This run uses the IHP SG13G2 PDK with a modified .lib file. The gates' delay, capacitance and power values were changed, so the results differ from those of the original IHP SG13G2. The other PDK files (.lef, .gds, wire RC) are unchanged.

<file path="config.mk">
export PLATFORM = ihp-sg13g2
export DESIGN_NAME = line_reader_flat
export DESIGN_NICKNAME = d
export VERILOG_FILES = /design/src/rtl/lc3b_types.sv /design/src/rtl/line_reader_if.sv /design/src/rtl/line_word_select.sv /design/src/rtl/line_reader.sv /design/src/flat_wrapper.sv
export SDC_FILE = /design/constraint.sdc
export NUM_CORES = 1
export LEC_CHECK = 0
export ABC_AREA = 1
export CAP_MARGIN = 10
export CORE_MARGIN = 20
export CORE_UTILIZATION = 30
export CTS_CLUSTER_SIZE = 8
export DETAILED_ROUTE_END_ITERATION = 8
export DONT_BUFFER_PORTS = 1
export LIB_FILES = /design/modified/sg13g2_stdcell_typ_1p20V_25C.lib
export PLACE_DENSITY = 0.56
export SETUP_SLACK_MARGIN = 0.05
export SLEW_MARGIN = 20
export SYNTH_ARGS = -nofsm -noshare
export SYNTH_HDL_FRONTEND = slang
export SYNTH_SLANG_ARGS = --single-unit
</file>
<file path="constraint.sdc">
create_clock -name clk -period 1 [get_ports clk]
set_clock_uncertainty 0.1 [all_clocks]
set_input_delay 0.1 -clock clk [delete_from_list [all_inputs] [get_ports clk]]
set_output_delay 0.1 -clock clk [all_outputs]
set_load 0.01 [all_outputs]
</file>
<file path="src/rtl/lc3b_types.sv">
// Shared LC-3b cache types: word/line/offset geometry and the line reader state encoding.
package lc3b_types;

  typedef logic [15:0]  lc3b_word;
  typedef logic [127:0] lc3b_c_line;
  typedef logic [2:0]   lc3b_c_offset;

  localparam int unsigned LC3B_C_WORDS = 8;

  typedef enum logic [0:0] {
    IDLE = 1'b0,
    SEND = 1'b1
  } lc3b_lr_state_t;

endpackage

</file>
<file path="src/rtl/line_reader_if.sv">
// Load-side and word-side handshake bundle of the line reader.
interface line_reader_if;
  import lc3b_types::*;

  lc3b_c_line   line_in;
  lc3b_c_offset start_offset;
  logic         load_valid;
  logic         load_ready;
  logic         abort;
  lc3b_word     word_out;
  lc3b_c_offset word_offset;
  logic         word_valid;
  logic         word_ready;
  logic         word_last;
  logic         busy;

  // Producer of lines and consumer of words.
  modport master (
    output line_in, start_offset, load_valid, abort, word_ready,
    input  load_ready, word_out, word_offset, word_valid, word_last, busy
  );

  modport slave (
    input  line_in, start_offset, load_valid, abort, word_ready,
    output load_ready, word_out, word_offset, word_valid, word_last, busy
  );

endinterface

</file>
<file path="src/rtl/line_word_select.sv">
// Combinational word mux: picks word `offset_i` out of a cache line.
module line_word_select
  import lc3b_types::*;
(
  input  lc3b_c_line   line_i,
  input  lc3b_c_offset offset_i,
  output lc3b_word     word_o
);

  assign word_o = line_i[{offset_i, 4'b0000} +: 16];

endmodule

</file>
<file path="src/rtl/line_reader.sv">
// Streams a 128-bit line as eight 16-bit words, critical word first, wrapping modulo 8.
module line_reader
  import lc3b_types::*;
(
  input  logic          clk,
  input  logic          reset,
  line_reader_if.slave  bus
);

  localparam lc3b_c_offset LastCnt = 3'(LC3B_C_WORDS - 1);

  lc3b_lr_state_t state_q;
  lc3b_c_line     line_q;
  lc3b_c_offset   ptr_q;
  logic [2:0]     cnt_q;

  logic cnt_last;
  logic load_ready;
  logic load;

  assign cnt_last = (cnt_q == LastCnt);

  // Accepting during the last beat lets consecutive lines stream without a bubble.
  assign load_ready = !bus.abort &&
                      ((state_q == IDLE) || ((state_q == SEND) && cnt_last && bus.word_ready));
  assign load       = bus.load_valid && load_ready;

  always_ff @(posedge clk) begin
    if (reset) begin
      state_q <= IDLE;
      line_q  <= '0;
      ptr_q   <= '0;
      cnt_q   <= '0;
    end else if (bus.abort) begin
      state_q <= IDLE;
      cnt_q   <= '0;
    end else begin
      unique case (state_q)
        IDLE: begin
          if (load) begin
            line_q  <= bus.line_in;
            ptr_q   <= bus.start_offset;
            cnt_q   <= '0;
            state_q <= SEND;
          end
        end
        SEND: begin
          if (bus.word_ready) begin
            if (!cnt_last) begin
              ptr_q <= ptr_q + 3'd1;
              cnt_q <= cnt_q + 3'd1;
            end else if (load) begin
              line_q <= bus.line_in;
              ptr_q  <= bus.start_offset;
              cnt_q  <= '0;
            end else begin
              state_q <= IDLE;
            end
          end
        end
        default: state_q <= IDLE;
      endcase
    end
  end

  line_word_select u_sel (
    .line_i   (line_q),
    .offset_i (ptr_q),
    .word_o   (bus.word_out)
  );

  assign bus.load_ready  = load_ready;
  assign bus.word_offset = ptr_q;
  assign bus.word_valid  = (state_q == SEND);
  assign bus.word_last   = (state_q == SEND) && cnt_last;
  assign bus.busy        = (state_q == SEND);

endmodule

</file>
<file path="src/flat_wrapper.sv">
// flat-port wrapper written by rule: the top's interface ports become plain ports
module line_reader_flat import lc3b_types::*;
  (clk, reset, bus_line_in, bus_start_offset, bus_load_valid, bus_abort, bus_word_ready, bus_load_ready, bus_word_out, bus_word_offset, bus_word_valid, bus_word_last, bus_busy);
  line_reader_if bus_i ();
  input  logic clk;
  input  logic reset;
  input wire logic [$bits(bus_i.line_in)-1:0] bus_line_in;
  input wire logic [$bits(bus_i.start_offset)-1:0] bus_start_offset;
  input wire logic [$bits(bus_i.load_valid)-1:0] bus_load_valid;
  input wire logic [$bits(bus_i.abort)-1:0] bus_abort;
  input wire logic [$bits(bus_i.word_ready)-1:0] bus_word_ready;
  output wire logic [$bits(bus_i.load_ready)-1:0] bus_load_ready;
  output wire logic [$bits(bus_i.word_out)-1:0] bus_word_out;
  output wire logic [$bits(bus_i.word_offset)-1:0] bus_word_offset;
  output wire logic [$bits(bus_i.word_valid)-1:0] bus_word_valid;
  output wire logic [$bits(bus_i.word_last)-1:0] bus_word_last;
  output wire logic [$bits(bus_i.busy)-1:0] bus_busy;
  assign bus_i.line_in = bus_line_in;
  assign bus_i.start_offset = bus_start_offset;
  assign bus_i.load_valid = bus_load_valid;
  assign bus_i.abort = bus_abort;
  assign bus_i.word_ready = bus_word_ready;
  assign bus_load_ready = bus_i.load_ready;
  assign bus_word_out = bus_i.word_out;
  assign bus_word_offset = bus_i.word_offset;
  assign bus_word_valid = bus_i.word_valid;
  assign bus_word_last = bus_i.word_last;
  assign bus_busy = bus_i.busy;
  line_reader u_core (.clk(clk), .reset(reset), .bus(bus_i));
endmodule
</file>
<file path="ihp-sg13g2_excerpts/config.mk">
# Excerpt of ihp-sg13g2/config.mk
# The design's config.mk overrides what is set with ?=.
export DONT_USE_CELLS += \
sg13g2_lgcp_1 \
sg13g2_sighold \
sg13g2_slgcp_1 \
sg13g2_dfrbp_2
export IO_PLACER_V ?= Metal2
export IO_PLACER_H ?= Metal3
export MIN_ROUTING_LAYER    ?= Metal2
export MAX_ROUTING_LAYER    ?= Metal5
</file>
<file path="ihp-sg13g2_excerpts/tech.lef">
# Excerpt of ihp-sg13g2/lef/sg13g2_tech.lef
LAYER Metal2
  TYPE ROUTING ;
  DIRECTION VERTICAL ;
  PITCH 0.48 ;
  WIDTH 0.20 ;
END Metal2
LAYER Metal3
  TYPE ROUTING ;
  DIRECTION HORIZONTAL ;
  PITCH 0.42 ;
  WIDTH 0.20 ;
END Metal3
LAYER Metal4
  TYPE ROUTING ;
  DIRECTION VERTICAL ;
  PITCH 0.48 ;
  WIDTH 0.20 ;
END Metal4
LAYER Metal5
  TYPE ROUTING ;
  DIRECTION HORIZONTAL ;
  PITCH 0.42 ;
  WIDTH 0.20 ;
END Metal5
# Excerpt of ihp-sg13g2/lef/sg13g2_stdcell.lef
SITE CoreSite
  CLASS CORE ;
  SIZE 0.48 BY 3.78 ;
END CoreSite
</file>
<file path="ihp-sg13g2_excerpts/setRC.tcl">
# Excerpt of ihp-sg13g2/setRC.tcl
# Resistance in kohm and capacitance in pF, per um of wire. Final timing uses extracted values instead.
set_layer_rc -layer Metal2 -resistance 2.53519E-03 -capacitance 1.69121E-04
set_layer_rc -layer Metal3 -resistance 1.54329E-03 -capacitance 1.82832E-04
set_layer_rc -layer Metal4 -resistance 6.31424E-04 -capacitance 1.66454E-04
set_layer_rc -layer Metal5 -resistance 6.84051E-04 -capacitance 8.57431E-05
set_wire_rc -signal -resistance 2.07259E-03 -capacitance 1.73072E-04
set_wire_rc -clock -resistance 2.48603E-03 -capacitance 1.44812E-04
</file>
<file path="ihp-sg13g2_excerpts/modified/cells.lib">
/* modified .lib: these are not the original PDK's values */
/* An excerpt, not the whole library; the values are the modified ones that the flow read. It holds,
   for a selection of cell families, the type with the most total area after synthesis of the first
   run. Some cells of the worst setup path after layout of the first run are included. Some of that
   path's arcs have their delay table, with only the index points near the path's slews and loads.
   Of an arc's conditions, only those that set its delay on the path are kept. The other tables are
   samples, cut to their first index points. Other cells, attributes and tables are omitted. */
/* /design/modified/sg13g2_stdcell_typ_1p20V_25C.lib (modified) */
library (sg13g2_stdcell_typ_1p20V_25C) {
  delay_model : table_lookup;
  capacitive_load_unit (1,pf);
  leakage_power_unit : "1pW";
  time_unit : "1ns";
  voltage_unit : "1V";
  nom_voltage : 1.2;
  power_lut_template (POWER_7x7ds1) {
    variable_1 : input_transition_time;
    variable_2 : total_output_net_capacitance;
  }
  lu_table_template (TIMING_DELAY_7x7ds1) {
    variable_1 : input_net_transition;
    variable_2 : total_output_net_capacitance;
  }
  power_lut_template (passive_POWER_7x1ds1) {
    variable_1 : input_transition_time;
  }
  cell (sg13g2_a21oi_1) {
    area : 9.072;
    cell_leakage_power : 231.244;
    pin (Y) {
      direction : "output";
      function : "!((A1*A2)+B1)";
      timing () {
        related_pin : "A2";
        timing_sense : negative_unate;
        timing_type : combinational;
        cell_rise (TIMING_DELAY_7x7ds1) {
          index_1 ("0.0186, 0.0966, 0.174");
          index_2 ("0.001, 0.0234");
          values ( \
            "0.0351651, 0.119329", \
            "0.0531997, 0.140568", \
            "0.064087, 0.158385" \
          );
        }
      }
      internal_power () {
        related_pin : "B1";
        rise_power (POWER_7x7ds1) {
          index_1 ("0.0186, 0.0966, 0.174");
          index_2 ("0.001, 0.0234");
          values ( \
            "0.00235911, 0.00282981", \
            "0.00229658, 0.00256801", \
            "0.00245858, 0.00248748" \
          );
        }
      }
    }
    pin (A1) {
      direction : "input";
      capacitance : 0.0022303;
      rise_capacitance : 0.00220958;
      fall_capacitance : 0.00225102;
    }
    pin (A2) {
      direction : "input";
      capacitance : 0.00225662;
      rise_capacitance : 0.00229091;
      fall_capacitance : 0.00222234;
    }
    pin (B1) {
      direction : "input";
      capacitance : 0.00212993;
      rise_capacitance : 0.00218211;
      fall_capacitance : 0.00207776;
    }
  }
  cell (sg13g2_buf_2) {
    area : 9.072;
    pin (X) {
      direction : "output";
      function : "A";
      timing () {
        related_pin : "A";
        timing_sense : positive_unate;
        timing_type : combinational;
        cell_fall (TIMING_DELAY_7x7ds1) {
          index_1 ("0.0186, 0.0966");
          index_2 ("0.001, 0.0468");
          values ( \
            "0.0415124, 0.0833462", \
            "0.0661835, 0.108901" \
          );
        }
      }
    }
    pin (A) {
      direction : "input";
      capacitance : 0.00238353;
      rise_capacitance : 0.00242333;
      fall_capacitance : 0.00234372;
    }
  }
  cell (sg13g2_buf_8) {
    area : 23.5872;
    cell_leakage_power : 976.693;
    pin (X) {
      direction : "output";
      function : "A";
      timing () {
        related_pin : "A";
        timing_sense : positive_unate;
        timing_type : combinational;
        cell_fall (TIMING_DELAY_7x7ds1) {
          index_1 ("0.0186, 0.0966");
          index_2 ("0.001, 0.1872");
          values ( \
            "0.0428677, 0.0874371", \
            "0.0681346, 0.113527" \
          );
        }
      }
    }
    pin (A) {
      direction : "input";
      capacitance : 0.00779486;
      rise_capacitance : 0.00792505;
      fall_capacitance : 0.00766468;
    }
  }
  cell (sg13g2_dfrbpq_1) {
    area : 48.9888;
    cell_leakage_power : 1077.19;
    pin (Q) {
      direction : "output";
      function : "IQ";
    }
    pin (CLK) {
      direction : "input";
      capacitance : 0.00180029;
      rise_capacitance : 0.00193008;
      fall_capacitance : 0.00164887;
      internal_power () {
        rise_power (passive_POWER_7x1ds1) {
          index_1 ("0.0186, 0.0966");
          values ( \
            "0.012041, 0.0116199" \
          );
        }
      }
    }
    pin (D) {
      direction : "input";
      capacitance : 0.000922753;
      rise_capacitance : 0.000916195;
      fall_capacitance : 0.000929318;
    }
    pin (RESET_B) {
      direction : "input";
      capacitance : 0.00330633;
      rise_capacitance : 0.00331278;
      fall_capacitance : 0.00330095;
    }
    ff (IQ,IQN) {
      clear : "RESET_B'";
      clocked_on : "CLK";
      next_state : "D";
    }
  }
  cell (sg13g2_dfrbpq_2) {
    area : 50.8032;
    pin (Q) {
      direction : "output";
      function : "IQ";
      timing () {
        related_pin : "CLK";
        timing_sense : non_unate;
        timing_type : rising_edge;
        cell_fall (TIMING_DELAY_7x7ds1) {
          index_1 ("0.0186, 0.0966");
          index_2 ("0.001, 0.0468, 0.078");
          values ( \
            "0.125097, 0.171877, 0.198171", \
            "0.15328, 0.200006, 0.226328" \
          );
        }
      }
    }
    pin (CLK) {
      direction : "input";
      capacitance : 0.00180639;
      rise_capacitance : 0.0019364;
      fall_capacitance : 0.00165471;
    }
    pin (D) {
      direction : "input";
      capacitance : 0.000925132;
      rise_capacitance : 0.000918664;
      fall_capacitance : 0.000931606;
    }
    pin (RESET_B) {
      direction : "input";
      capacitance : 0.00333497;
      rise_capacitance : 0.0033417;
      fall_capacitance : 0.00332936;
    }
    ff (IQ,IQN) {
      clear : "RESET_B'";
      clocked_on : "CLK";
      next_state : "D";
    }
  }
  cell (sg13g2_inv_1) {
    area : 5.4432;
    cell_leakage_power : 117.816;
    pin (Y) {
      direction : "output";
      function : "!(A)";
      timing () {
        related_pin : "A";
        timing_sense : negative_unate;
        timing_type : combinational;
        cell_rise (TIMING_DELAY_7x7ds1) {
          index_1 ("0.0186, 0.0966");
          index_2 ("0.001, 0.0234, 0.039");
          values ( \
            "0.0135727, 0.056032, 0.0845704", \
            "0.02629, 0.0840701, 0.113746" \
          );
        }
      }
    }
    pin (A) {
      direction : "input";
      capacitance : 0.00200722;
      rise_capacitance : 0.00204344;
      fall_capacitance : 0.001971;
    }
  }
  cell (sg13g2_nand2_1) {
    area : 7.2576;
    cell_leakage_power : 193.365;
    pin (Y) {
      direction : "output";
      function : "!(A*B)";
      timing () {
        related_pin : "A";
        timing_sense : negative_unate;
        timing_type : combinational;
        cell_rise (TIMING_DELAY_7x7ds1) {
          index_1 ("0.0186, 0.0966, 0.174");
          index_2 ("0.001, 0.0234");
          values ( \
            "0.0118134, 0.0451674", \
            "0.0227269, 0.0673468", \
            "0.0281732, 0.0849202" \
          );
        }
      }
    }
    pin (A) {
      direction : "input";
      capacitance : 0.00277049;
      rise_capacitance : 0.00281053;
      fall_capacitance : 0.00273045;
    }
    pin (B) {
      direction : "input";
      capacitance : 0.002859;
      rise_capacitance : 0.00297219;
      fall_capacitance : 0.00274579;
    }
  }
  cell (sg13g2_nor2_1) {
    area : 7.2576;
    cell_leakage_power : 108.63;
    pin (Y) {
      direction : "output";
      function : "!(A+B)";
      timing () {
        related_pin : "A";
        timing_sense : negative_unate;
        timing_type : combinational;
        cell_rise (TIMING_DELAY_7x7ds1) {
          index_1 ("0.0186, 0.0966");
          index_2 ("0.001, 0.0234");
          values ( \
            "0.0260077, 0.107209", \
            "0.0406786, 0.126505" \
          );
        }
      }
    }
    pin (A) {
      direction : "input";
      capacitance : 0.00255417;
      rise_capacitance : 0.00253023;
      fall_capacitance : 0.00257811;
    }
    pin (B) {
      direction : "input";
      capacitance : 0.00245201;
      rise_capacitance : 0.00251393;
      fall_capacitance : 0.00239009;
    }
  }
  cell (sg13g2_o21ai_1) {
    area : 9.072;
    cell_leakage_power : 176.03;
    pin (Y) {
      direction : "output";
      function : "!((A1+A2)*B1)";
      timing () {
        related_pin : "B1";
        timing_sense : negative_unate;
        timing_type : combinational;
        when : "(!A1 * A2)";
        cell_fall (TIMING_DELAY_7x7ds1) {
          index_1 ("0.0186, 0.0966");
          index_2 ("0.001, 0.0234");
          values ( \
            "0.0204568, 0.0840321", \
            "0.0343835, 0.110486" \
          );
        }
      }
      internal_power () {
        related_pin : "B1";
        rise_power (POWER_7x7ds1) {
          index_1 ("0.0186, 0.0966");
          index_2 ("0.001, 0.0234");
          values ( \
            "0.00181245, 0.00236207", \
            "0.00164831, 0.00210947" \
          );
        }
      }
    }
    pin (A1) {
      direction : "input";
      capacitance : 0.00242752;
      rise_capacitance : 0.00249421;
      fall_capacitance : 0.00236082;
    }
    pin (A2) {
      direction : "input";
      capacitance : 0.00240523;
      rise_capacitance : 0.00253983;
      fall_capacitance : 0.00227064;
    }
    pin (B1) {
      direction : "input";
      capacitance : 0.00231093;
      rise_capacitance : 0.00237573;
      fall_capacitance : 0.00224614;
    }
  }
  cell (sg13g2_tiehi) {
    area : 7.2576;
    cell_leakage_power : 133.552;
    pin (L_HI) {
      direction : "output";
      function : "1";
    }
  }
}
</file>
The following results are with the modified .lib, not the original.
* Use of the excerpt's cells after synthesis of the first run
** Cells by type
- dfrbpq_1 :: number 135, total area 6613.5 um^2
- a21oi_1 :: number 220, total area 1995.8 um^2
- o21ai_1 :: number 165, total area 1496.9 um^2
- inv_1 :: number 142, total area 772.9 um^2
- nand2_1 :: number 46, total area 333.8 um^2
- buf_8 :: number 11, total area 259.5 um^2
- buf_2 :: number 8, total area 72.6 um^2
- nor2_1 :: number 6, total area 43.5 um^2
- tiehi :: number 1, total area 7.3 um^2
- other types (9) :: number 90, total area 968.3 um^2
- total :: number 824, total area 12564.1 um^2

* Cell delays on the worst setup path of the routed design of the first run
Loads are pin plus wire capacitance. Wire resistance can move a delay away from a plain table lookup.
** Start of the path
- Path type :: reg2out
- Launch clock arrival :: 0.2254 ns
** Arcs
- dfrbpq_2 :: timing arc CLK->Q, transitions rise->fall, input wire delay 0.0000 ns, slew at the input 0.0159 ns, fanout 2, load capacitance 0.0174 pF, arc delay 0.1408 ns
- buf_8 :: timing arc A->X, transitions fall->fall, input wire delay 0.0002 ns, slew at the input 0.0296 ns, fanout 4, load capacitance 0.0328 pF, arc delay 0.0540 ns
- buf_16 :: timing arc A->X, transitions fall->fall, input wire delay 0.0003 ns, slew at the input 0.0186 ns, fanout 8, load capacitance 0.0898 pF, arc delay 0.0529 ns
- buf_2 :: timing arc A->X, transitions fall->fall, input wire delay 0.0020 ns, slew at the input 0.0218 ns, fanout 6, load capacitance 0.0229 pF, arc delay 0.0624 ns
- a21oi_1 :: timing arc A2->Y, transitions fall->rise, input wire delay 0.0001 ns, slew at the input 0.0318 ns, fanout 1, load capacitance 0.0029 pF, arc delay 0.0453 ns
- o21ai_1 :: timing arc B1->Y, transitions rise->fall, input wire delay 0.0000 ns, slew at the input 0.0327 ns, fanout 1, load capacitance 0.0167 pF, arc delay 0.0689 ns
- a22oi_1 :: timing arc A2->Y, transitions fall->rise, input wire delay 0.0005 ns, slew at the input 0.0754 ns, fanout 1, load capacitance 0.0136 pF, arc delay 0.1012 ns
- buf_2 :: timing arc A->X, transitions rise->rise, input wire delay 0.0003 ns, slew at the input 0.0941 ns, fanout 1, load capacitance 0.0172 pF, arc delay 0.0798 ns
** At the end point
- Data arrival time :: 0.8342 ns
- Data required time :: 0.8000 ns
- Path slack :: -0.0342 ns

The following results are with the modified .lib, not the original.
==> flow_summary_export.csv, run 1 <==
group,metric,value,unit
run_status,status,"finished with violations",
run_status,failed_checks,"fanout limit, setup timing",
detailed_routing,drtIter0Drc,447,
timing,grt_setup_unrepaired,"true",
detailed_routing,wl_per_cell,28.2,um
logic_synthesis,synth_comb_area_leader,"compound AO/OA/AOI/OAI gates",
grt,antenna_found_initial,0,
timing,drv_fanout,1,
critical_path,arrival,830,ps
min_path,hold_class,"in2reg",
clocking,cts_tree,"built",
power_and_ir_drop,seqPwrFrac,46.3,%
detailed_routing,drt-vias-per-instance,5.46,
placement,gp_congestion,0.544,
timing,max_slew.worst_pin.slew,249,ps
layout,seq_area,6620,um^2
critical_path,cp_max_fo,8,
clocking,insertion_delay,220,ps
logic_synthesis,yosysTopAreaCellShare,52.6,%
logic_synthesis,synth_compound_area_share,30.6,%
layout,synthToLayoutAreaGrowth,46.7,%
logic_synthesis,yosysWarnings,1,
timing,slew-limit-headroom,90.1,%
critical_path,startpoint_type,"flop",
detailed_routing,wl_metal4,1160,um
die,initial_core_util,30.7,%
power_and_ir_drop,leakage,3400,nW
flow_run,cap_violations,0,
timing,hold_viol,0,
timing,tns,-113,ps
clocking,clockBufferDepth,3,
power_and_ir_drop,power_frac_comb,9.8,%
die,tapCellCount,0,
critical_path,critPathKind,"reg2out",
detailed_routing,routed-via-count,6756,
logic_synthesis,avgSynthCellArea,15.2,um^2
power_and_ir_drop,power_switching_share,14.2,%
grt,grt_overflow,0,
placement,io_buffer_count,0,
timing,period_needed,1030,ps
power_and_ir_drop,power_density,1000,nW/um^2
logic_synthesis,ys_top_cells_by_area,"dfrbpq_1 (53%), a21oi_1 (16%), o21ai_1 (12%), inv_1 (6.2%), nand2_1 (2.7%)",
layout,drive_above_1_share,14.2,%
detailed_routing,wl_metal3,15800,um
logic_synthesis,synthesis.area,12600,um^2
logic_synthesis,ys_types,18,
clocking,cts_htree_levels,5,
timing,finalSetupViolations,5,
detailed_routing,wirelength,34900,um
placement,hpwl,27500,um
logic_synthesis,netlist_instances,824,
power_and_ir_drop,clkPwrFrac,43.9,%
grt,grt_usage,7.75,%
clocking,cts_sinks,135,
detailed_routing,drc,0,
placement,place_area,14000,um^2
grt,grt_max_degree,17,
die,dieArea,59900,um^2
critical_path,reg2reg_setup_slack,130,ps
clocking,cts_made_buffers,49,
timing,timing.final.crit_share,103,%
clocking,cts-root-buf,"buf_8",
layout,multi_input_area,4510,um^2
die,die_w,245,um
layout,nFillCells,2448,
placement,pre_cts_slack,85.0,ps
layout,post-route-cell-area,18400,um^2
timing,setup_ws,-34.2,ps
logic_synthesis,synth_xor_area_share,0,%
grt,grt_pass1_wl,50600,um
clocking,clk_pin_slew,20,ps
logic_synthesis,synth-seq-area-share,52.6,%
grt,grt_pass1_vias,7042,
power_and_ir_drop,p_switching,2.63,mW
critical_path,endpoint_kind,"output pin",
logic_synthesis,yosys-mux-area-fraction,0,%
timing,report.final.slew_viol_count,0,
detailed_routing,wl_metal2,17900,um
logic_synthesis,synth_top_area_cell,"dfrbpq_1",
detailed_routing,firstDrtPassIters,4,
die,rows,53,
detailed_routing,antenna_left,0,
die,ios,159,
layout,diodes,0,
die,die_h,245,um
layout,final_cells,1237,
timing,max_freq,967,MHz
logic_synthesis,ys_ff_latch,135,
die,coreArea,41000,um^2
power_and_ir_drop,p_total,18.5,mW
power_and_ir_drop,intPower,15.9,mW
critical_path,critPathRequiredTime,800,ps
power_and_ir_drop,peakVddDrop,0.0153,V
logic_synthesis,yosys.area_share.simple,3.84,%
placement,dp_cells,1040,
layout,nNetsFinal,1368,
==> sequential cells by signal, indices dropped and copies added (netlist names) <==
register and cells:
u_core.line_q 128, u_core.bus.word_offset 3, u_core.cnt_q 3, u_core.bus.busy 1
==> per-stage QoR <==
stage                     utilization [%]  hold WS (ps)
after floorplan                         -          35.9
after global placement               34.1          52.3
after detailed placement             34.2          50.8
final                                45.0          65.8
after global routing                 45.0          80.7
after CTS                            44.5          62.1
==> worst max-delay path, cell delays in order, from the launching register on <==
cell	delay, ps
dfrbpq_2	140
buf_8	50
buf_16	50
buf_2	60
a21oi_1	50
o21ai_1	70
a22oi_1	100
buf_2	80
==> per-layer routing <==
| layer | GRT usage (%) | vias up | share of wire, % |
|---|---|---|---|
| Metal2 | 18.5 | 3036 | 51 |
| Metal4 | 0.404 | 0 | 3.3 |
| Metal1 | - | 3568 | - |
| Metal3 | 12.7 | 152 | 45 |
| Metal5 | 0 | - | 0 |
==> cells in the final DEF, fill, tap and decap left out, drive strengths merged <==
cell,count
inv,149
nand2,46
a21oi,231
a22oi,16
nand4,3
buf,205
dlygate4sd3,137
dfrbpq,135
o21ai,165
nand3,7
nor2,6
a21o,1
nand2b,1
tiehi,135
==> synthesized netlist by cell type (all sizes together) <==
library cell,n
nand2b,1
dfrbpq,135
nand3,7
o21ai,165
nor2,6
inv,142
a21o,1
buf,70
a22oi,16
a21oi,231
tiehi,1
nand2,46
nand4,3
==> final cells by class <==
type                       instances  share of cell area, %
clock buffer                      49                   8.16
clock inverter                     7                  0.207
inverter                         142                   4.24
multi-input combinational        476                   24.4
sequential                       135                   35.9
tie                              135                   5.31
timing repair buffer             293                   21.7
==> logic make-up (layout without fill, tap and decap cells) <==
family,after synthesis,count (layout)
buf+inv,212,491
compound gates,413,413
other cells,1,135
flops,135,135
simple gates,63,63
==> path summary, 6_finish.rpt <==
path / start / endpoint / cells past startpoint
max: u_core.bus.word_offset[2] / bus_word_out[8] / 7
min: reset / u_core.line_q[89] / 4
max reg2reg: u_core.cnt_q[1] / u_core.line_q[54] / 10
min reg2reg: u_core.line_q[73] / u_core.line_q[73] / 2
==> power groups by stage <==
stage	sequential (mW)	combinational [mW]	clock [mW]
2_1_floorplan	8.57	0.750	0
3_3_place_gp	8.59	1.20	0
3_5_place_dp	8.59	1.21	0
4_1_cts	8.56	1.77	8.19
5_1_grt	8.58	2.00	8.49
6_report	8.56	1.82	8.12
==> timing repair <==
item                       CTS  global route
hold buffers               137             0
resized for setup           64            40
setup endpoints to repair   16            34
hold endpoints to repair   135             0
setup buffers                1             3
pin swaps                   20            23
(Power assumes the default switching activity.)
==> inputs of run 2 (changes only) <==
Settings changed: MAX_ROUTING_LAYER set to Metal4, PLACE_DENSITY 0.56 to 0.45, TNS_END_PERCENT set to 20.
The following results are with the modified .lib, not the original.
==> flow_summary_export.csv, run 2 (synthesis results as in run 1) <==
group,metric,value,unit
timing,hold_ws,19.2,ps
die,dieArea,59900,um^2
timing,timing.final.crit_share,99.5,%
timing,finalSetupViolations,0,
layout,nFillCells,2520,
timing,period_needed,995,ps
die,tapCellCount,0,
flow_run,cap_violations,0,
die,die_h,245,um
detailed_routing,wl_per_cell,28.6,um
clocking,cts_made_buffers,49,
critical_path,startpoint_type,"flop",
clocking,cts_sinks,135,
power_and_ir_drop,power_density,994,nW/um^2
placement,pre_cts_slack,116,ps
detailed_routing,drtIter0Drc,253,
layout,seq_area,6620,um^2
die,ios,159,
placement,hpwl,28500,um
run_status,status,"finished with violations",
critical_path,arrival,800,ps
die,rows,53,
timing,grt_setup_unrepaired,"true",
layout,utilization,45.6,%
placement,io_buffer_count,0,
grt,top_usage_layer,"Metal2",
grt,grt.metal2_usage,18.7,%
timing,max_slew.worst_pin.slew,154,ps
timing,slew-limit-headroom,93.9,%
die,die_w,245,um
grt,grt_overflow,0,
grt,grt_pass1_vias,7027,
clocking,cts_tree,"built",
layout,largest_reg_flops,128,
placement,dp_cells,1037,
detailed_routing,drt-vias-per-instance,5.32,
critical_path,endpoint_kind,"output pin",
critical_path,critPathRequiredTime,800,ps
power_and_ir_drop,peakVddDrop,0.0154,V
timing,max_freq,1000,MHz
grt,grt_use_metal3,13.2,%
power_and_ir_drop,p_switching,2.63,mW
grt,grt_usage,10.9,%
detailed_routing,wl_metal3,16300,um
placement,gp_congestion,0.649,
clocking,insertion_delay,230,ps
placement,place_area,14000,um^2
critical_path,critPathKind,"reg2out",
detailed_routing,wirelength,35200,um
timing,drv_fanout,1,
die,initial_core_util,30.7,%
timing,tns,0,ps
power_and_ir_drop,clkPwrFrac,43.7,%
detailed_routing,wl_metal4,393,um
grt,antenna_found_initial,0,
layout,post-route-cell-area,18700,um^2
power_and_ir_drop,leakage,3330,nW
grt,grt_util_metal4,0.110,%
clocking,clk_pin_slew,20,ps
layout,final_cells,1234,
layout,drive_above_1_share,14.8,%
clocking,clockBufferDepth,3,
die,coreArea,41000,um^2
detailed_routing,firstDrtPassIters,4,
power_and_ir_drop,power_frac_comb,10.1,%
layout,diodes,0,
clocking,cts-root-buf,"buf_8",
timing,report.final.slew_viol_count,0,
timing,setup_ws,4.53,ps
timing,hold_viol,0,
grt,grt_max_degree,17,
layout,layout.cells.most_common,"a21oi_1",
layout,regMostFlops,"u_core.line_q",
detailed_routing,wl_metal2,18600,um
layout,nNetsFinal,1365,
power_and_ir_drop,seqPwrFrac,46.2,%
power_and_ir_drop,intPower,15.9,mW
layout,synthToLayoutAreaGrowth,48.6,%
min_path,hold_class,"in2reg",
clocking,cts_htree_levels,5,
layout,multi_input_area,4570,um^2
power_and_ir_drop,power_switching_share,14.2,%
run_status,failed_checks,"fanout limit",
detailed_routing,drc,0,
detailed_routing,antenna_left,0,
critical_path,cp_max_fo,8,
layout,final_cell_mix,"a21oi_1 (175), o21ai_1 (165), inv_1 (145)",
grt,grt_pass1_wl,51200,um
detailed_routing,routed-via-count,6569,
power_and_ir_drop,p_total,18.6,mW
-- run 2: repair_timing --
action                     CTS  global route
pin swaps                   22            13
setup endpoints to repair   16            18
hold buffers               139             0
gates resized for setup    113            24
setup buffers                2             0
hold endpoints to repair   135             0
-- run 2: path summary, 6_finish.rpt --
| path | start | end | slack, ps | cells past startpoint |
|---|---|---|---|---|
| max | u_core.bus.word_offset[2] | bus_word_out[11] | 5 | 8 |
| min | bus_word_ready | u_core.bus.busy | 20 | 4 |
| max reg2reg | u_core.bus.busy | u_core.bus.word_offset[1] | 80 | 7 |
| min reg2reg | u_core.line_q[13] | u_core.line_q[13] | 90 | 2 |
-- run 2: worst max-delay path: stages, from the launching register on --
cell      delay (ps)
dfrbpq_2         140
buf_8             60
buf_16            50
buf_16            50
buf_2             50
a21oi_1           40
o21ai_1           30
a22oi_1           80
buf_2             80
-- run 2: area by class of cell --
cell class,count,area share [%]
clock inverters,7,0.204
multi-input cells,476,24.5
clock buffers,49,8.05
flip-flops and latches,135,35.5
repair buffers,290,22.4
inverters,142,4.20
tie cells,135,5.25
-- run 2: power by group through the flow --
| stage | combinational [mW] | sequential [mW] | clock [mW] |
|---|---|---|---|
| global placement | 1.23 | 8.60 | 0 |
| CTS | 1.86 | 8.57 | 8.19 |
| finish | 1.88 | 8.56 | 8.11 |
| floorplan | 0.750 | 8.57 | 0 |
| detailed placement | 1.24 | 8.60 | 0 |
| global route | 2.07 | 8.58 | 8.46 |
-- run 2: per-layer routing --
| layer | vias to the layer above | share of wire, % |
|---|---|---|
| Metal5 | - | 0 |
| Metal4 | 0 | 1.1 |
| Metal3 | 65 | 46 |
| Metal2 | 2954 | 53 |
| Metal1 | 3550 | - |
